**config.mk**
```make
export PLATFORM = asap7
export DESIGN_NAME = req_arbiter8
export DESIGN_NICKNAME = d
export VERILOG_FILES = /design/src/rtl/arb_pkg.sv /design/src/rtl/rr_pick.sv /design/src/rtl/req_arbiter8.sv
export SDC_FILE = /design/constraint.sdc
export NUM_CORES = 1
export LEC_CHECK = 0
export ABC_CLOCK_PERIOD_IN_PS = 1280
export BUFFER_PORTS_ARGS = -buffer_cell BUFx2_ASAP7_75t_R
export CORE_MARGIN = 0.75
export CORE_UTILIZATION = 52
export CORNER = TC
export DETAILED_ROUTE_END_ITERATION = 6
export PLACE_DENSITY = 0.75
export SETUP_SLACK_MARGIN = 5.0
export SLEW_MARGIN = 10
export SYNTH_ARGS = -nofsm -noshare
export SYNTH_HDL_FRONTEND = slang
export SYNTH_SLANG_ARGS = --single-unit
```
**constraint.sdc**
```tcl
# times in ps, capacitances in fF
create_clock -name clk -period 1280 [get_ports clk]
set_input_delay 320 -clock clk [delete_from_list [all_inputs] [get_ports clk]]
set_output_delay 320 -clock clk [all_outputs]
set_load 1 [all_outputs]
```
**src/rtl/arb_pkg.sv**
```systemverilog
// Shared constants and FSM state type for the 8-line round-robin request arbiter.
package arb_pkg;

  localparam int N_REQ = 8;
  localparam int PTR_W = 3;

  typedef enum logic [0:0] {
    ST_IDLE  = 1'b0,
    ST_GRANT = 1'b1
  } state_t;

endpackage

```
**src/rtl/rr_pick.sv**
```systemverilog
// Combinational round-robin pick: rotate pend so ptr sits at bit 0, take the
// lowest set bit, then rotate the winning index back into absolute position.
module rr_pick #(
  parameter int N_REQ = 8,
  parameter int PTR_W = 3
) (
  input  logic [N_REQ-1:0] pend,
  input  logic [PTR_W-1:0] ptr,
  output logic [N_REQ-1:0] sel,
  output logic [PTR_W-1:0] idx,
  output logic             any
);

  logic [N_REQ-1:0] rot;
  logic [PTR_W-1:0] off;

  // N_REQ is a power of two, so the PTR_W-bit sum wraps exactly modulo N_REQ.
  generate
    for (genvar gi = 0; gi < N_REQ; gi++) begin : g_rot
      assign rot[gi] = pend[ptr + PTR_W'(gi)];
    end
  endgenerate

  always_comb begin
    off = '0;
    for (int j = N_REQ - 1; j >= 0; j--) begin
      if (rot[j]) begin
        off = PTR_W'(j);
      end
    end
  end

  assign any = |rot;
  assign idx = off + ptr;

  generate
    for (genvar gi = 0; gi < N_REQ; gi++) begin : g_sel
      assign sel[gi] = any && (idx == PTR_W'(gi));
    end
  endgenerate

endmodule

```
**src/rtl/req_arbiter8.sv**
```systemverilog
// Round-robin request arbiter feeding an 8-to-3 encoder: latches request pulses,
// issues one registered one-hot grant at a time and holds it until ack.
module req_arbiter8 #(
  parameter int N_REQ = arb_pkg::N_REQ,
  parameter int PTR_W = arb_pkg::PTR_W
) (
  input  logic             clk,
  input  logic             rst,
  input  logic [N_REQ-1:0] req,
  input  logic             en,
  input  logic             ack,
  output logic [N_REQ-1:0] gnt,
  output logic             gnt_valid,
  output logic [N_REQ-1:0] pend
);

  import arb_pkg::state_t;
  import arb_pkg::ST_IDLE;
  import arb_pkg::ST_GRANT;

  state_t           state_q, state_d;
  logic [N_REQ-1:0] pend_q, pend_d;
  logic [N_REQ-1:0] gnt_q, gnt_d;
  logic             gnt_valid_q, gnt_valid_d;
  logic [PTR_W-1:0] ptr_q, ptr_d;
  logic [PTR_W-1:0] gidx_q, gidx_d;
  logic [N_REQ-1:0] clr;

  logic [N_REQ-1:0] sel_onehot;
  logic [PTR_W-1:0] sel_idx;
  logic             sel_any;

  rr_pick #(
    .N_REQ(N_REQ),
    .PTR_W(PTR_W)
  ) u_pick (
    .pend(pend_q),
    .ptr (ptr_q),
    .sel (sel_onehot),
    .idx (sel_idx),
    .any (sel_any)
  );

  always_comb begin
    state_d     = state_q;
    gnt_d       = gnt_q;
    gnt_valid_d = gnt_valid_q;
    ptr_d       = ptr_q;
    gidx_d      = gidx_q;
    clr         = '0;
    case (state_q)
      ST_IDLE: begin
        if (en && sel_any) begin
          gnt_d       = sel_onehot;
          gnt_valid_d = 1'b1;
          gidx_d      = sel_idx;
          state_d     = ST_GRANT;
        end else begin
          gnt_d       = '0;
          gnt_valid_d = 1'b0;
        end
      end
      ST_GRANT: begin
        if (ack) begin
          clr         = gnt_q;
          ptr_d       = gidx_q + PTR_W'(1);
          gnt_d       = '0;
          gnt_valid_d = 1'b0;
          state_d     = ST_IDLE;
        end
      end
      default: begin
        gnt_d       = '0;
        gnt_valid_d = 1'b0;
        state_d     = ST_IDLE;
      end
    endcase
    // A new request on the acked line re-arms it: set beats clear.
    pend_d = (pend_q & ~clr) | req;
  end

  always_ff @(posedge clk or posedge rst) begin
    if (rst) begin
      state_q     <= ST_IDLE;
      pend_q      <= '0;
      gnt_q       <= '0;
      gnt_valid_q <= 1'b0;
      ptr_q       <= '0;
      gidx_q      <= '0;
    end else begin
      state_q     <= state_d;
      pend_q      <= pend_d;
      gnt_q       <= gnt_d;
      gnt_valid_q <= gnt_valid_d;
      ptr_q       <= ptr_d;
      gidx_q      <= gidx_d;
    end
  end

  assign gnt       = gnt_q;
  assign gnt_valid = gnt_valid_q;
  assign pend      = pend_q;

endmodule
```
=== Yosys cells after proc, flatten, opt, wreduce, memory -nomap -nowiden ===
Cells that the tools add are included.

* Logic and storage cells: 82
* Bits of input ports: 12
* Bits in registers: 24

* Reduce and logical (&&, ||, !) cells: 13
* Mux-type cells: 34
* $add $sub $neg: 9
* Order comparisons: 8
* Bitwise logic cells: 4
* Equality and inequality tests: 8

{| class="wikitable"
|+ Operators by type and width
! cell !! count
|-
| $lt A3 B4 Y1 const B || 8
|-
| $mux W8 || 4
|-
| $bmux W1 S3 || 8
|-
| $mux W3 || 8
|-
| $pmux W8 S2 || 1
|-
| $add A3 B3 Y3 const B || 4
|-
| $eq A3 B3 Y1 const B || 4
|-
| $mux W1 || 11
|-
| $logic_and A1 B1 Y1 || 9
|-
| $and A8 B8 Y8 || 1
|-
| $not A8 Y8 || 1
|-
| $or A8 B8 Y8 || 1
|-
| $reduce_or A8 Y1 || 1
|-
| $add A3 B1 Y3 const B || 2
|-
| $add A3 B2 Y3 const B || 2
|-
| $eq A3 B2 Y1 const B || 2
|-
| $pmux W1 S2 || 2
|-
| $reduce_and A2 Y1 || 2
|-
| $add A3 B3 Y3 || 1
|-
| $eq A3 B1 Y1 const B || 1
|-
| $logic_not A3 Y1 || 1
|-
| $ne A2 B2 Y1 const B || 1
|-
| $not A1 Y1 || 1
|}

=== Longest topological paths before layout ===
Gate-level depths: netlist of run 1.

* Depth after elaboration: 16
* Depth in mapped cells: 14
* Gate-level depth less buffers: 12

=== Modules after synthesis ===
Synthesis of run 1 repeated with hierarchy kept, for this count alone.

* Cells, all modules: 237
* Area total of the unflattened synthesis: 30.428 sq um

{| class="wikitable"
|+ Modules (own cells, without submodules)
! module !! area an instance (sq um) !! instances !! cells an instance !! sequential area each (sq um)
|-
| req_arbiter8 || 15.921 || 1 || 105 || 9.098
|-
| rr_pick || 14.507 || 1 || 132 || 0.000
|}

=== Worst setup path after synthesis of run 1 ===
No wires, ideal clock.

* Path type: reg2reg
* From: register ptr_q[1]
* To: register gnt_q[2], in the netlist gnt[2]
* Buffers on the path: 1
* Path slack: 832.0 ps
* Stages on the path, launching flop included: 11
* Period minus slack after synthesis: 448.0 ps
* Required time: 1257.4 ps
* Data arrival time: 425.4 ps
* Library setup time: 22.6 ps
* Cell sequence: DFFASRHQNx1 > BUFx6f > NOR2x1 > XNOR2x2 > OR3x1 > AO22x1 > OA221x2 > OAI21x1 > FAx1 > AND4x1 > AO32x1

* Longest elaborated chain between the ends: 16
* Elaborated cells between the ends (all ways): 38
* Those cells by class: 8 x add/sub; 1 x eq/ne; 26 x mux; 3 x reduce/logical

{| class="wikitable"
|+ RTL lines
! what !! RTL line !! RTL
|-
| start, declared || req_arbiter8.sv:25 || <nowiki>logic [PTR_W-1:0] ptr_q, ptr_d;</nowiki>
|-
| start signal, assigned || req_arbiter8.sv:95 || <nowiki>ptr_q <= ptr_d;</nowiki>
|-
| $add A3 B3 Y3 || rr_pick.sv:20 || <nowiki>assign rot[gi] = pend[ptr + PTR_W'(gi)];</nowiki>
|-
| $bmux W1 S3 || rr_pick.sv:20 ||
|-
| $mux W1 (implied by the code) || rr_pick.sv:20 ||
|-
| $mux W3 (8 in series) || rr_pick.sv:27 || <nowiki>if (rot[j]) begin</nowiki>
|-
| $add A3 B3 Y3 * || rr_pick.sv:34 || <nowiki>assign idx = off + ptr;</nowiki>
|-
| via sel_idx[1] || req_arbiter8.sv:30 || <nowiki>logic [PTR_W-1:0] sel_idx;</nowiki>
|-
| $eq A3 B2 Y1 * || rr_pick.sv:38 || <nowiki>assign sel[gi] = any && (idx == PTR_W'(gi));</nowiki>
|-
| $logic_and A1 B1 Y1 * || rr_pick.sv:38 ||
|-
| $mux W8 * || req_arbiter8.sv:53 || <nowiki>if (en && sel_any) begin</nowiki>
|-
| $pmux W8 S2 * || req_arbiter8.sv:51 || <nowiki>case (state_q)</nowiki>
|-
| end signal, assigned || req_arbiter8.sv:93 || <nowiki>gnt_q <= gnt_d;</nowiki>
|-
| end, declared || req_arbiter8.sv:23 || <nowiki>logic [N_REQ-1:0] gnt_q, gnt_d;</nowiki>
|}

Mark *: on every way through the listed nets, which the timed path passes. The rest lies on a longest branch. The select of a mux whose other input is x is not followed.
A chain may end at the register's enable or synchronous reset.

=== Final worst setup path of run 1 ===
* From: register ptr_q[0]
* To: register gnt_q[5], in the netlist gnt[5]

* Longest elaborated chain between the ends: 16
* Elaborated cells between the ends (all ways): 38
* Those cells by class: 8 x add/sub; 1 x eq/ne; 26 x mux; 3 x reduce/logical

{| class="wikitable"
|+ RTL lines
! what !! RTL line
|-
| $add A3 B3 Y3 || rr_pick.sv:20
|-
| $bmux W1 S3 || rr_pick.sv:20
|-
| $mux W1 (implied by the code) || rr_pick.sv:20
|-
| $mux W3 (8 in series) || rr_pick.sv:27
|-
| $add A3 B3 Y3 || rr_pick.sv:34
|-
| $eq A3 B3 Y1 || rr_pick.sv:38
|-
| $logic_and A1 B1 Y1 || rr_pick.sv:38
|-
| $mux W8 * || req_arbiter8.sv:53
|-
| $pmux W8 S2 * || req_arbiter8.sv:51
|}

Every way passes the cells marked *; elsewhere a longest branch is shown, timed or not. The select of a mux whose other input is x is not followed.

==> results of run 1 <==
## per-layer routing
metal,vias up,share of wire (%)
M1,768,-
M2,1100,34
M3,144,52
M4,24,10
M5,0,3.3
M6,0,0
M7,-,0
## logic make-up (layout without fill, tap and decap cells)
logic type | after synthesis | after routing | synth area share [%]
AO/OA/AOI/OAI | 56 | 56 | 25.0
XOR/XNOR | 9 | 9 | 5.46
adder cells (fa/ha/maj) | 1 | 1 | 0.772
buffers and inverters | 34 | 58 | 8.05
flip-flops | 24 | 24 | 34.4
other | 1 | 24 | 0.165
AND/OR/NAND/NOR | 71 | 71 | 26.1
## cells in the mapped netlist
cell type	count
AND2x2	6
AND3x1	2
AND4x1	11
AO21x1	13
AO22x1	3
AO22x2	1
AO32x1	9
AOI211x1	4
AOI21x1	1
AOI22x1	3
BUFx12f	1
BUFx2	6
BUFx6f	2
DFFASRHQNx1	24
FAx1	1
INVx1	24
INVx4	1
NAND2x1	15
NAND3x1	1
NAND3x2	1
NOR2x1	5
NOR2x2	1
NOR3x1	2
OA211x2	14
OA21x2	3
OA221x2	1
OAI21x1	4
OR2x2	9
OR3x1	17
OR5x2	1
TIEHIx1	1
XNOR2x2	7
XOR2x2	2
## tightest hold or removal path, stage by stage (launching register included)
cell         delay, ps
DFFASRHQNx1         59
INVx1               11
AO32x1              21
## final cells by class
cell class | count | area (um2)
tap | 52 | 1.52
sequential | 24 | 9.10
fill | 279 | 19.2
tie | 24 | 1.05
clock buffer | 4 | 0.394
multi-input combinational | 137 | 15.2
inverter | 25 | 1.14
timing repair buffer | 29 | 2.13
## power breakdown
part / switching [W] / leakage (nW) / internal, W / total [W]
clock: 0.00000652 / 0.443 / 0.00000505 / 0.0000116
sequential: 0.00000901 / 4.26 / 0.0000268 / 0.0000359
combinational: 0.0000460 / 17.0 / 0.0000405 / 0.0000865
## flip-flops by register name, summed over array words and instances (netlist names)
register   count
ptr_q          3
gnt            8
gidx_q         3
state_q        1
pend           8
gnt_valid      1
## worst paths after layout
check                                   endpoint  slack (ps)
hold / removal             gnt_valid$_DFFE_PP0P_          70
setup / recovery              gnt[5]$_DFFE_PP0P_         760
max in group asynchronous      pend[7]$_DFF_PP0_         930
min in group asynchronous     gnt[5]$_DFFE_PP0P_         317
setup reg to reg              gnt[5]$_DFFE_PP0P_         760
hold reg to reg            gnt_valid$_DFFE_PP0P_          70
## stage by stage
stage | setup WS, ps | cell area, um2 | utilization (%) | hold slack [ps] | total power (W)
after global routing | 742 | 30.5 | 61.4 | 71.7 | 0.000139
after CTS | 762 | 30.5 | 61.4 | 69.6 | 0.000133
final | 760 | 30.5 | 61.4 | 69.5 | 0.000134
after global placement | 772 | 30.1 | 60.6 | 69.5 | 0.000122
after floorplan | 832 | 27.4 | - | 68.8 | 0.000116
after detailed placement | 770 | 30.1 | 60.6 | 71.6 | 0.000122
## layout by cell type (no fill, tap or decap), types with 5 or more instances in the layout
cell type	count
BUFx2	31
INVx1	24
DFFASRHQNx1	24
TIEHIx1	24
OR3x1	17
NAND2x1	15
OA211x2	14
AO21x1	13
AND4x1	11
AO32x1	9
OR2x2	9
XNOR2x2	7
AND2x2	6
NOR2x1	5
==> results.cfg, run 1 <==
[routing]
route.m4.wl_um = 53
vias_per_cell = 6.90
final_antenna_net_count = 0
drt_wl_total_um = 511
drt_pass1_iterations = 4
wl_m2_um = 174
detail_route.wl_per_cell_um = 1.73
route.m3.wl_um = 265
drt_iter0_markers = 34
drt_drc_violations_left = 0
via_count = 2036

[worst_hold_path]
whs_path_depth = 2
hold_start = gnt_valid$_DFFE_PP0P_
worst_hold_path_type = reg2reg

[cts]
cts-root-to-sink-buffers = 2
post_cts_sizing = 0
post_cts_hold_buffer_count = 0
clock_tree.htree_level_count = 1
cts_inserted_buffers = 3
cts_setup_buffers = 0
cts_root_buf = BUFx2
clkLatencyLatePin_ps = 49
cts.clk_slew.worst_paths_ps = 41
numClockSinks = 24
cts_tree = built

[critical_path]
cp.required_ps = 1312
slowest_delay_ps = 127
r2r-start = ptr_q[0]$_DFFE_PP0P_
cp_data_arrival_time_ps = 552
worstSetupEndpointType = register
crit_cells = 12
crit_fanout = 19
worst_path_most_repeated_cell = XNOR2x2
worst-path-buf-inv = 2
worst_path_dominant_cell_family = compound AO/OA/AOI/OAI gates
crit_path_start = ptr_q[0]$_DFFE_PP0P_
critical_path.cell_chain = INVx4 > OA211x2 > OR3x1 > AO22x2 > AO21x1 > AND2x2 > INVx1 > FAx1 > XNOR2x2 > XNOR2x2 > NOR2x1 > AO32x1
r2r_cells = 12
worst_path_max_delay_cell = DFFASRHQNx1
cp-start-kind = register
criticalPathCategory = reg2reg

[floorplanning]
io-pin-count = 29
die_height_um = 8.63
floorplan.die_area_um2 = 74.5
area_of_the_core_um2 = 49.7
die_width_um = 8.63
initial_core_utilization_pct = 53.2
std_cell_rows = 26

[synthesis]
synth_largest_type_area_fraction_pct = 34.4
post-synth-top-area-cell = DFFASRHQNx1
post_synth_main_area_contributors = DFFASRHQNx1 34%, OA211x2 6.2%, OR3x1 5.6%, NAND2x1 5.0%, AO21x1 4.3%
synth.cell_area_um2 = 26.4
number_of_different_library_cells_in_the_post_synthesis_netlist = 33
synth_seq_cells = 24
ys_seq_area_share_pct = 34.4
syn_area_per_cell_um2 = 0.135
ys_warn_count = 1
netlist_instances = 196

[finish]
areaGrowthSynthToFinish_pct = 15.3
nNetsFinal = 257
antenna_cells = 0
layout-drive-gt1-share_pct = 32.9
instances_no_fill = 295

[sta]
finalSetupViolations = 0
finClkSkew_ps = 5.11
final-hold-violation-count = 0
timing.max_slew.rel_slack_pct = 36.6
final-max-slew-violation-count = 0
fmax_mhz = 1920
unrepaired_setup_endpoints_after_global_routing = false
min_period_over_period_pct = 40.6
final.min_clock_period_ps = 520
timing_worst_slew_pin_value_ps = 203
setup_tns_ps = 0

[grt]
via_count_of_the_first_global_routing_pass = 1895
use_m4_pct = 1.80
grt_start_max_net_pins = 33
top_usage_layer = M2
grt_pass1_wl_um = 843
grt_use_m2_pct = 19.0
grt_overflow_total = 0
track_usage_pct = 8.70
global_routing_usage_on_m3_pct = 18.6

[place]
io_buffer_count = 28
globalplace.congestion = 0.536
dp_hpwl_um = 406
placedCellCount = 291

[power]
pwr_density_cell_nw_per_um2 = 4390
power.leakage_nw = 21.7
worst_ir_drop_vdd_mv = 0.997

[flow_run]
maxCapViolCount = 0

[run_status]
run_status = finished clean
Power figures use the tool's default switching activity.
==> run 2, diff against run 1 <==
- ABC_AREA: default -> 1
- ABC_CLOCK_PERIOD_IN_PS: 1280 -> 420
- PLACE_DENSITY: 0.75 -> 0.78
- clock period: 1280 -> 420 ps (I/O delays scaled with it)
==> run 2 against run 1 <==
The flow now finishes with violations (negative setup slack). Register-to-register slack got worse by 770 ps. Power rose to 3.8 times the previous value. Worst setup slack got worse by 770 ps. Critical path depth rose by 3. Routed wire length fell by 13%. Largest power group unchanged. Critical endpoint is now gnt[7]$_DFFE_PP0P_. Cell count rose by 12%. Non-clock buffer count rose by 20. Global-route usage fell by 0.59 points. Design area rose by 6.5%. Hold slack got worse by 10 ps. Synthesized cell count rose by 5.6%. Synthesized area fell by 0.78%.
==> results.cfg, run 2 <==
[critical_path]
r2r-end = gnt[7]$_DFFE_PP0P_
r2r_setup_slack_ps = -8
critical_path.cell_chain = XOR2x2 > INVx4 > OAI21x1 > NAND2x1 > NOR2x1 > AOI21x1 > INVx1 > AOI21x1 > AND2x2 > INVx2 > FAx1 > XOR2x2 > XNOR2x2 > INVx4 > OAI21x1
r2r_cells = 15
cp-start-kind = register
worst_path_max_delay_cell = DFFASRHQNx1
r2r-start = ptr_q[0]$_DFFE_PP0P_
cp.required_ps = 457
worst_path_dominant_cell_family = XOR/XNOR gates
worst-path-buf-inv = 4
cp_data_arrival_time_ps = 465
slowest_delay_ps = 84
crit_fanout = 6
criticalPathCategory = reg2reg
worstSetupEndpointType = register

[synthesis]
number_of_different_library_cells_in_the_post_synthesis_netlist = 27
netlist_instances = 207
synth_most_common_cell = INVx1
synthesized_area_fraction_occupied_by_ao_oa_aoi_and_oai_cells_pct = 23.7
synth_adder_area_share_pct = 0.778
synth.cell_area_um2 = 26.2
ys_seq_area_share_pct = 34.7
post_synth_main_area_contributors = DFFASRHQNx1 35%, OAI21x1 11%, NAND2x1 9.0%, NOR2x1 6.3%, AOI21x1 6.2%
syn_area_per_cell_um2 = 0.127
synth_largest_type_area_fraction_pct = 34.7
post-synth-top-area-cell = DFFASRHQNx1
post_synthesis_share_of_cell_area_spent_on_xor_and_xnor_gates_pct = 4.95
ys_warn_count = 1
synth_seq_cells = 24
netlist_top_cells_count = 32 x INVx1, 27 x NAND2x1, 24 x DFFASRHQNx1, 24 x OAI21x1, 19 x NOR2x1
ys.flop_type = DFFASRHQNx1
dominant_combinational_cell_family_by_area_after_synthesis = simple AND/OR/NAND/NOR gates
synthArstFlopShare_pct = 100
yosys.area_share.simple_pct = 26.1

[sta]
timing_worst_slew_pin_value_ps = 197
final-max-slew-violation-count = 0
final.min_clock_period_ps = 428
setup_tns_ps = -53.9
fmax_mhz = 2330
min_period_over_period_pct = 102
timing.max_slew.rel_slack_pct = 38.6
finClkSkew_ps = 4.90
finalSetupViolations = 9
final-hold-violation-count = 0
finalWorstSetupSlack_ps = -8.35
unrepaired_setup_endpoints_after_global_routing = true

[run_status]
run_status = complete, but fails checks
failed_checks = negative setup slack

[floorplanning]
floorplan.die_area_um2 = 74.0
die_width_um = 8.60
initial_core_utilization_pct = 52.8
std_cell_rows = 26
die_height_um = 8.60
area_of_the_core_um2 = 49.7
io-pin-count = 29

[finish]
finish.instance_area_um2 = 32.5
areaGrowthSynthToFinish_pct = 23.7
layout.cells.most_common_list = 31 x INVx1, 31 x BUFx2, 26 x NAND2x1
nNetsFinal = 291
total_area_of_sequential_cells_um2 = 9.10
instances_no_fill = 329
multiInputGateArea_um2 = 14.6
layout-drive-gt1-share_pct = 28.5
antenna_cells = 0
fill_cells = 290

[cts]
numClockSinks = 24
clkLatencyLatePin_ps = 50
clock_tree.htree_level_count = 1
cts_inserted_buffers = 3
cts-root-to-sink-buffers = 2
cts.clk_slew.worst_paths_ps = 43
cts_tree = built
cts_root_buf = BUFx2
post_cts_hold_buffer_count = 0

[place]
io_buffer_count = 28
dp_hpwl_um = 381
detailed_place.area_um2 = 31.8
globalplace.congestion = 0.530
placedCellCount = 322
dp_slack_ps = -14.5

[routing]
via_count = 1841
drt_wl_total_um = 445
detail_route.wl_per_cell_um = 1.35
drt_pass1_iterations = 3
final_antenna_net_count = 0
drt_iter0_markers = 5
drt_drc_violations_left = 0
vias_per_cell = 5.60

[power]
worst_ir_drop_vdd_mv = 3.69
power.leakage_nw = 24.7
pwr_density_cell_nw_per_um2 = 15600
totalPowerFinal_w = 0.000507

[grt]
grt_pass1_wl_um = 796
track_usage_pct = 8.11
via_count_of_the_first_global_routing_pass = 1886
grt_overflow_total = 0
grt_start_max_net_pins = 25

[worst_hold_path]
worst_hold_path_type = in2reg
hold_start = ack
whs_path_depth = 2
hold_end = state_q$_DFF_PP0_

[flow_run]
maxCapViolCount = 0
[run 2: final cells by class]
type	instances	share of cell area, %
repair buffers	49	12.3
tie cells	24	3.23
inverters	38	5.75
flip-flops and latches	24	28.0
well taps	52	4.67
multi-input cells	138	45.1
clock buffers	3	0.674
clock inverters	1	0.225
[run 2: how the worst max path moves through the flow]
stage	start	to	slack, ps	cells past startpoint
finish	ptr_q[0]$_DFFE_PP0P_	gnt[7]$_DFFE_PP0P_	-8	15
floorplan	ptr_q[1]$_DFFE_PP0P_	gnt[5]$_DFFE_PP0P_	-9	16
CTS	ptr_q[0]$_DFFE_PP0P_	gnt[7]$_DFFE_PP0P_	-8	15
global placement	ptr_q[1]$_DFFE_PP0P_	gnt[4]$_DFFE_PP0P_	-6	16
detailed placement	ptr_q[0]$_DFFE_PP0P_	gnt[7]$_DFFE_PP0P_	-14	14
global route	ptr_q[0]$_DFFE_PP0P_	gnt[7]$_DFFE_PP0P_	-27	15
[run 2: worst register-to-register path: stages (launching register included)]
cell and delay, ps:
DFFASRHQNx1 84, XOR2x2 53, INVx4 18, OAI21x1 15, NAND2x1 18, NOR2x1 15
AOI21x1 21, INVx1 15, AOI21x1 15, AND2x2 24, INVx2 8, FAx1 21
XOR2x2 33, XNOR2x2 43, INVx4 17, OAI21x1 14
[run 2: what timing repair did]
item | CTS | global route
setup buffers | 2 | 1
pin swaps | 5 | 0
setup endpoints to repair | 9 | 10
resized for setup | 4 | 0
[run 2: report_power, final]
part,leakage (nW),switching [W],internal [W]
clock network,0.281,0.0000207,0.00000846
logic,20.3,0.000223,0.000158
registers,4.15,0.0000163,0.0000799
total,24.7,0.000260,0.000246
[run 2: cells by family (layout without fill, tap and decap cells)]
group / after synthesis / count (layout)
simple gates: 72 / 72
xor+xnor: 8 / 8
fa+ha+maj: 1 / 1
compound gates: 57 / 57
flops: 24 / 24
buf+inv: 44 / 91
other cells: 1 / 24
[run 2: routing by layer]
metal	share of wire (%)	up-vias	global-route usage, %	wire length, um
M1	-	762	-	-
M2	41	989	18.6	183
M3	50	73	16.7	222
M4	5.6	17	1.92	25
M5	2.9	0	1.96	13
M6	0	0	0	0
M7	0	-	0	0
[run 2: stage by stage]
| stage | hold WS (ps) | utilization, % |
|---|---|---|
| 6_report | 59.2 | 65.4 |
| 3_5_place_dp | 70.8 | 64.0 |
| 3_3_place_gp | 70.5 | 64.0 |
| 2_1_floorplan | 71.7 | - |
| 4_1_cts | 59.6 | 65.2 |
| 5_1_grt | 58.7 | 65.4 |
==> run 3, diff against run 2 <==
- CORE_ASPECT_RATIO: default -> 0.75
==> run 3 against run 2 <==
The flow still finishes with violations (negative setup slack). Utilization up 1.8 points. Clock power down 11%. Worst setup slack worse by 2.1 ps. Largest power group unchanged. Cell count down 1.2%. Sequential power up 1%. Count of clock-buffer cells in the layout unchanged. Highest routed layer unchanged. Via count up 6.5%. Die area up 0.28%. Sequential share of layout area down 0.075 points.
==> results.cfg, run 3 (synthesized netlist as in run 2, its figures left out) <==
[critical_path]
cp-start-kind = register
critical_path.endpoint = gnt[7]$_DFFE_PP0P_
r2r-start = ptr_q[0]$_DFFE_PP0P_
crit_path_start = ptr_q[0]$_DFFE_PP0P_
r2r_setup_slack_ps = -10
r2r_cells = 17
cp.required_ps = 449
crit_fanout = 6
worstSetupEndpointType = register
cp_data_arrival_time_ps = 459
r2r-end = gnt[7]$_DFFE_PP0P_
criticalPathCategory = reg2reg

[routing]
vias_per_cell = 6.03
wl_m2_um = 192
drt_drc_violations_left = 0
route.m3.wl_um = 236
route.m4.wl_um = 42
drt_iter0_markers = 13
drt_pass1_iterations = 2
detail_route.wl_per_cell_um = 1.50
via_count = 1961
top_layer_used = M5
drt_wl_total_um = 486
final_antenna_net_count = 0

[cts]
post_cts_hold_buffer_count = 0
numClockSinks = 24
cts.clk_slew.worst_paths_ps = 37
cts_root_buf = BUFx2
clock_tree.htree_level_count = 1
clkLatencyLatePin_ps = 48
cts-root-to-sink-buffers = 2
cts_inserted_buffers = 3
cts_tree = built

[finish]
layout-drive-gt1-share_pct = 30.2
nNetsFinal = 296
areaGrowthSynthToFinish_pct = 24.1
layout.cells.most_common_list = 31 x BUFx2, 29 x INVx1, 26 x NAND2x1
multiInputGateArea_um2 = 14.6
antenna_cells = 0
fill_cells = 264
finalCoreUtilization_pct = 67.2
total_area_of_sequential_cells_um2 = 9.10
instances_no_fill = 325
layout_commonest_cell = BUFx2

[power]
power.leakage_nw = 25.0
worst_ir_drop_vdd_mv = 6.58
pwr_density_cell_nw_per_um2 = 15900
totalPowerFinal_w = 0.000518

[grt]
via_count_of_the_first_global_routing_pass = 1851
grt_overflow_total = 0
grt_pass1_wl_um = 805
track_usage_pct = 8.32
grt_start_max_net_pins = 25

[sta]
finClkSkew_ps = 4.78
finalWorstSetupSlack_ps = -10.5
timing_worst_slew_pin_value_ps = 198
finalSetupViolations = 9
unrepaired_setup_endpoints_after_global_routing = true
fmax_mhz = 2320
min_period_over_period_pct = 102
final-max-slew-violation-count = 0
timing.max_slew.rel_slack_pct = 38.2
final.min_clock_period_ps = 430
final-hold-violation-count = 0

[floorplanning]
die_width_um = 9.70
area_of_the_core_um2 = 48.4
floorplan.die_area_um2 = 74.2
initial_core_utilization_pct = 54.2
io-pin-count = 29
std_cell_rows = 22
die_height_um = 7.65

[place]
globalplace.congestion = 0.590
io_buffer_count = 28
dp_hpwl_um = 411
placedCellCount = 317

[run_status]
failed_checks = negative setup slack
run_status = complete, but fails checks

[worst_hold_path]
worst_hold_path_type = in2reg

[flow_run]
maxCapViolCount = 0
## run 3: layout make-up
cell class / count / share of cell area, %
multi-input combinational: 138 / 45.0
sequential: 24 / 28.0
timing repair buffer: 53 / 13.2
inverter: 38 / 5.87
tap: 44 / 3.94
tie: 24 / 3.23
clock buffer: 3 / 0.672
timing repair inverter: 1 / 0.179
## run 3: through the flow
step / hold WS (ps) / setup slack, ps / cell area [um2] / setup TNS, ps
after floorplan: 71.7 / -9.17 / 27.3 / -66.7
final: 63.6 / -10.5 / 32.5 / -63.7
after global routing: 62.1 / -27.8 / 32.5 / -222
after global placement: 70.3 / -7.85 / 31.8 / -48.5
after detailed placement: 72.0 / -16.9 / 31.8 / -120
after CTS: 64.3 / -6.93 / 32.2 / -31.7
## run 3: critical path: stages (launching register included)
cell         delay [ps]
DFFASRHQNx1          82
BUFx3                32
INVx4                14
NAND2x1              16
AOI21x1              19
OAI21x1              16
NAND2x1              18
OAI21x1              14
AOI21x1              13
OAI21x1              12
AOI21x1              14
AND2x2               23
INVx2                 9
FAx1                 23
XOR2x2               32
XNOR2x2              42
INVx4                15
OAI21x1              14
## run 3: power breakdown
part | internal, W | total, W | switching, W
Combinational | 0.000167 | 0.000395 | 0.000228
Clock | 0.00000750 | 0.0000259 | 0.0000184
Sequential | 0.0000800 | 0.0000972 | 0.0000172
## run 3: worst min path at each step
stage / from / endpoint / depth (start not counted) / slack, ps
after CTS: ack / state_q$_DFF_PP0_ / 2 / 64
after global routing: ack / state_q$_DFF_PP0_ / 2 / 62
final: ack / state_q$_DFF_PP0_ / 2 / 64
after detailed placement: gnt_valid$_DFFE_PP0P_ / gnt_valid$_DFFE_PP0P_ / 2 / 72
after global placement: gnt_valid$_DFFE_PP0P_ / gnt_valid$_DFFE_PP0P_ / 2 / 70
after floorplan: gnt_valid$_DFFE_PP0P_ / gnt_valid$_DFFE_PP0P_ / 2 / 72
## run 3: metal layers
layer,vias to the layer above,track usage [%]
M1,772,-
M2,1066,19.5
M3,99,17.0
M4,24,1.87
M5,0,1.88
M6,0,0
M7,-,0
## run 3: timing repair
action	4_1_cts	5_1_grt
resized for setup	2	4
setup endpoints to repair	9	9
cloned	0	1
setup buffers	2	2
pin swaps	6	8
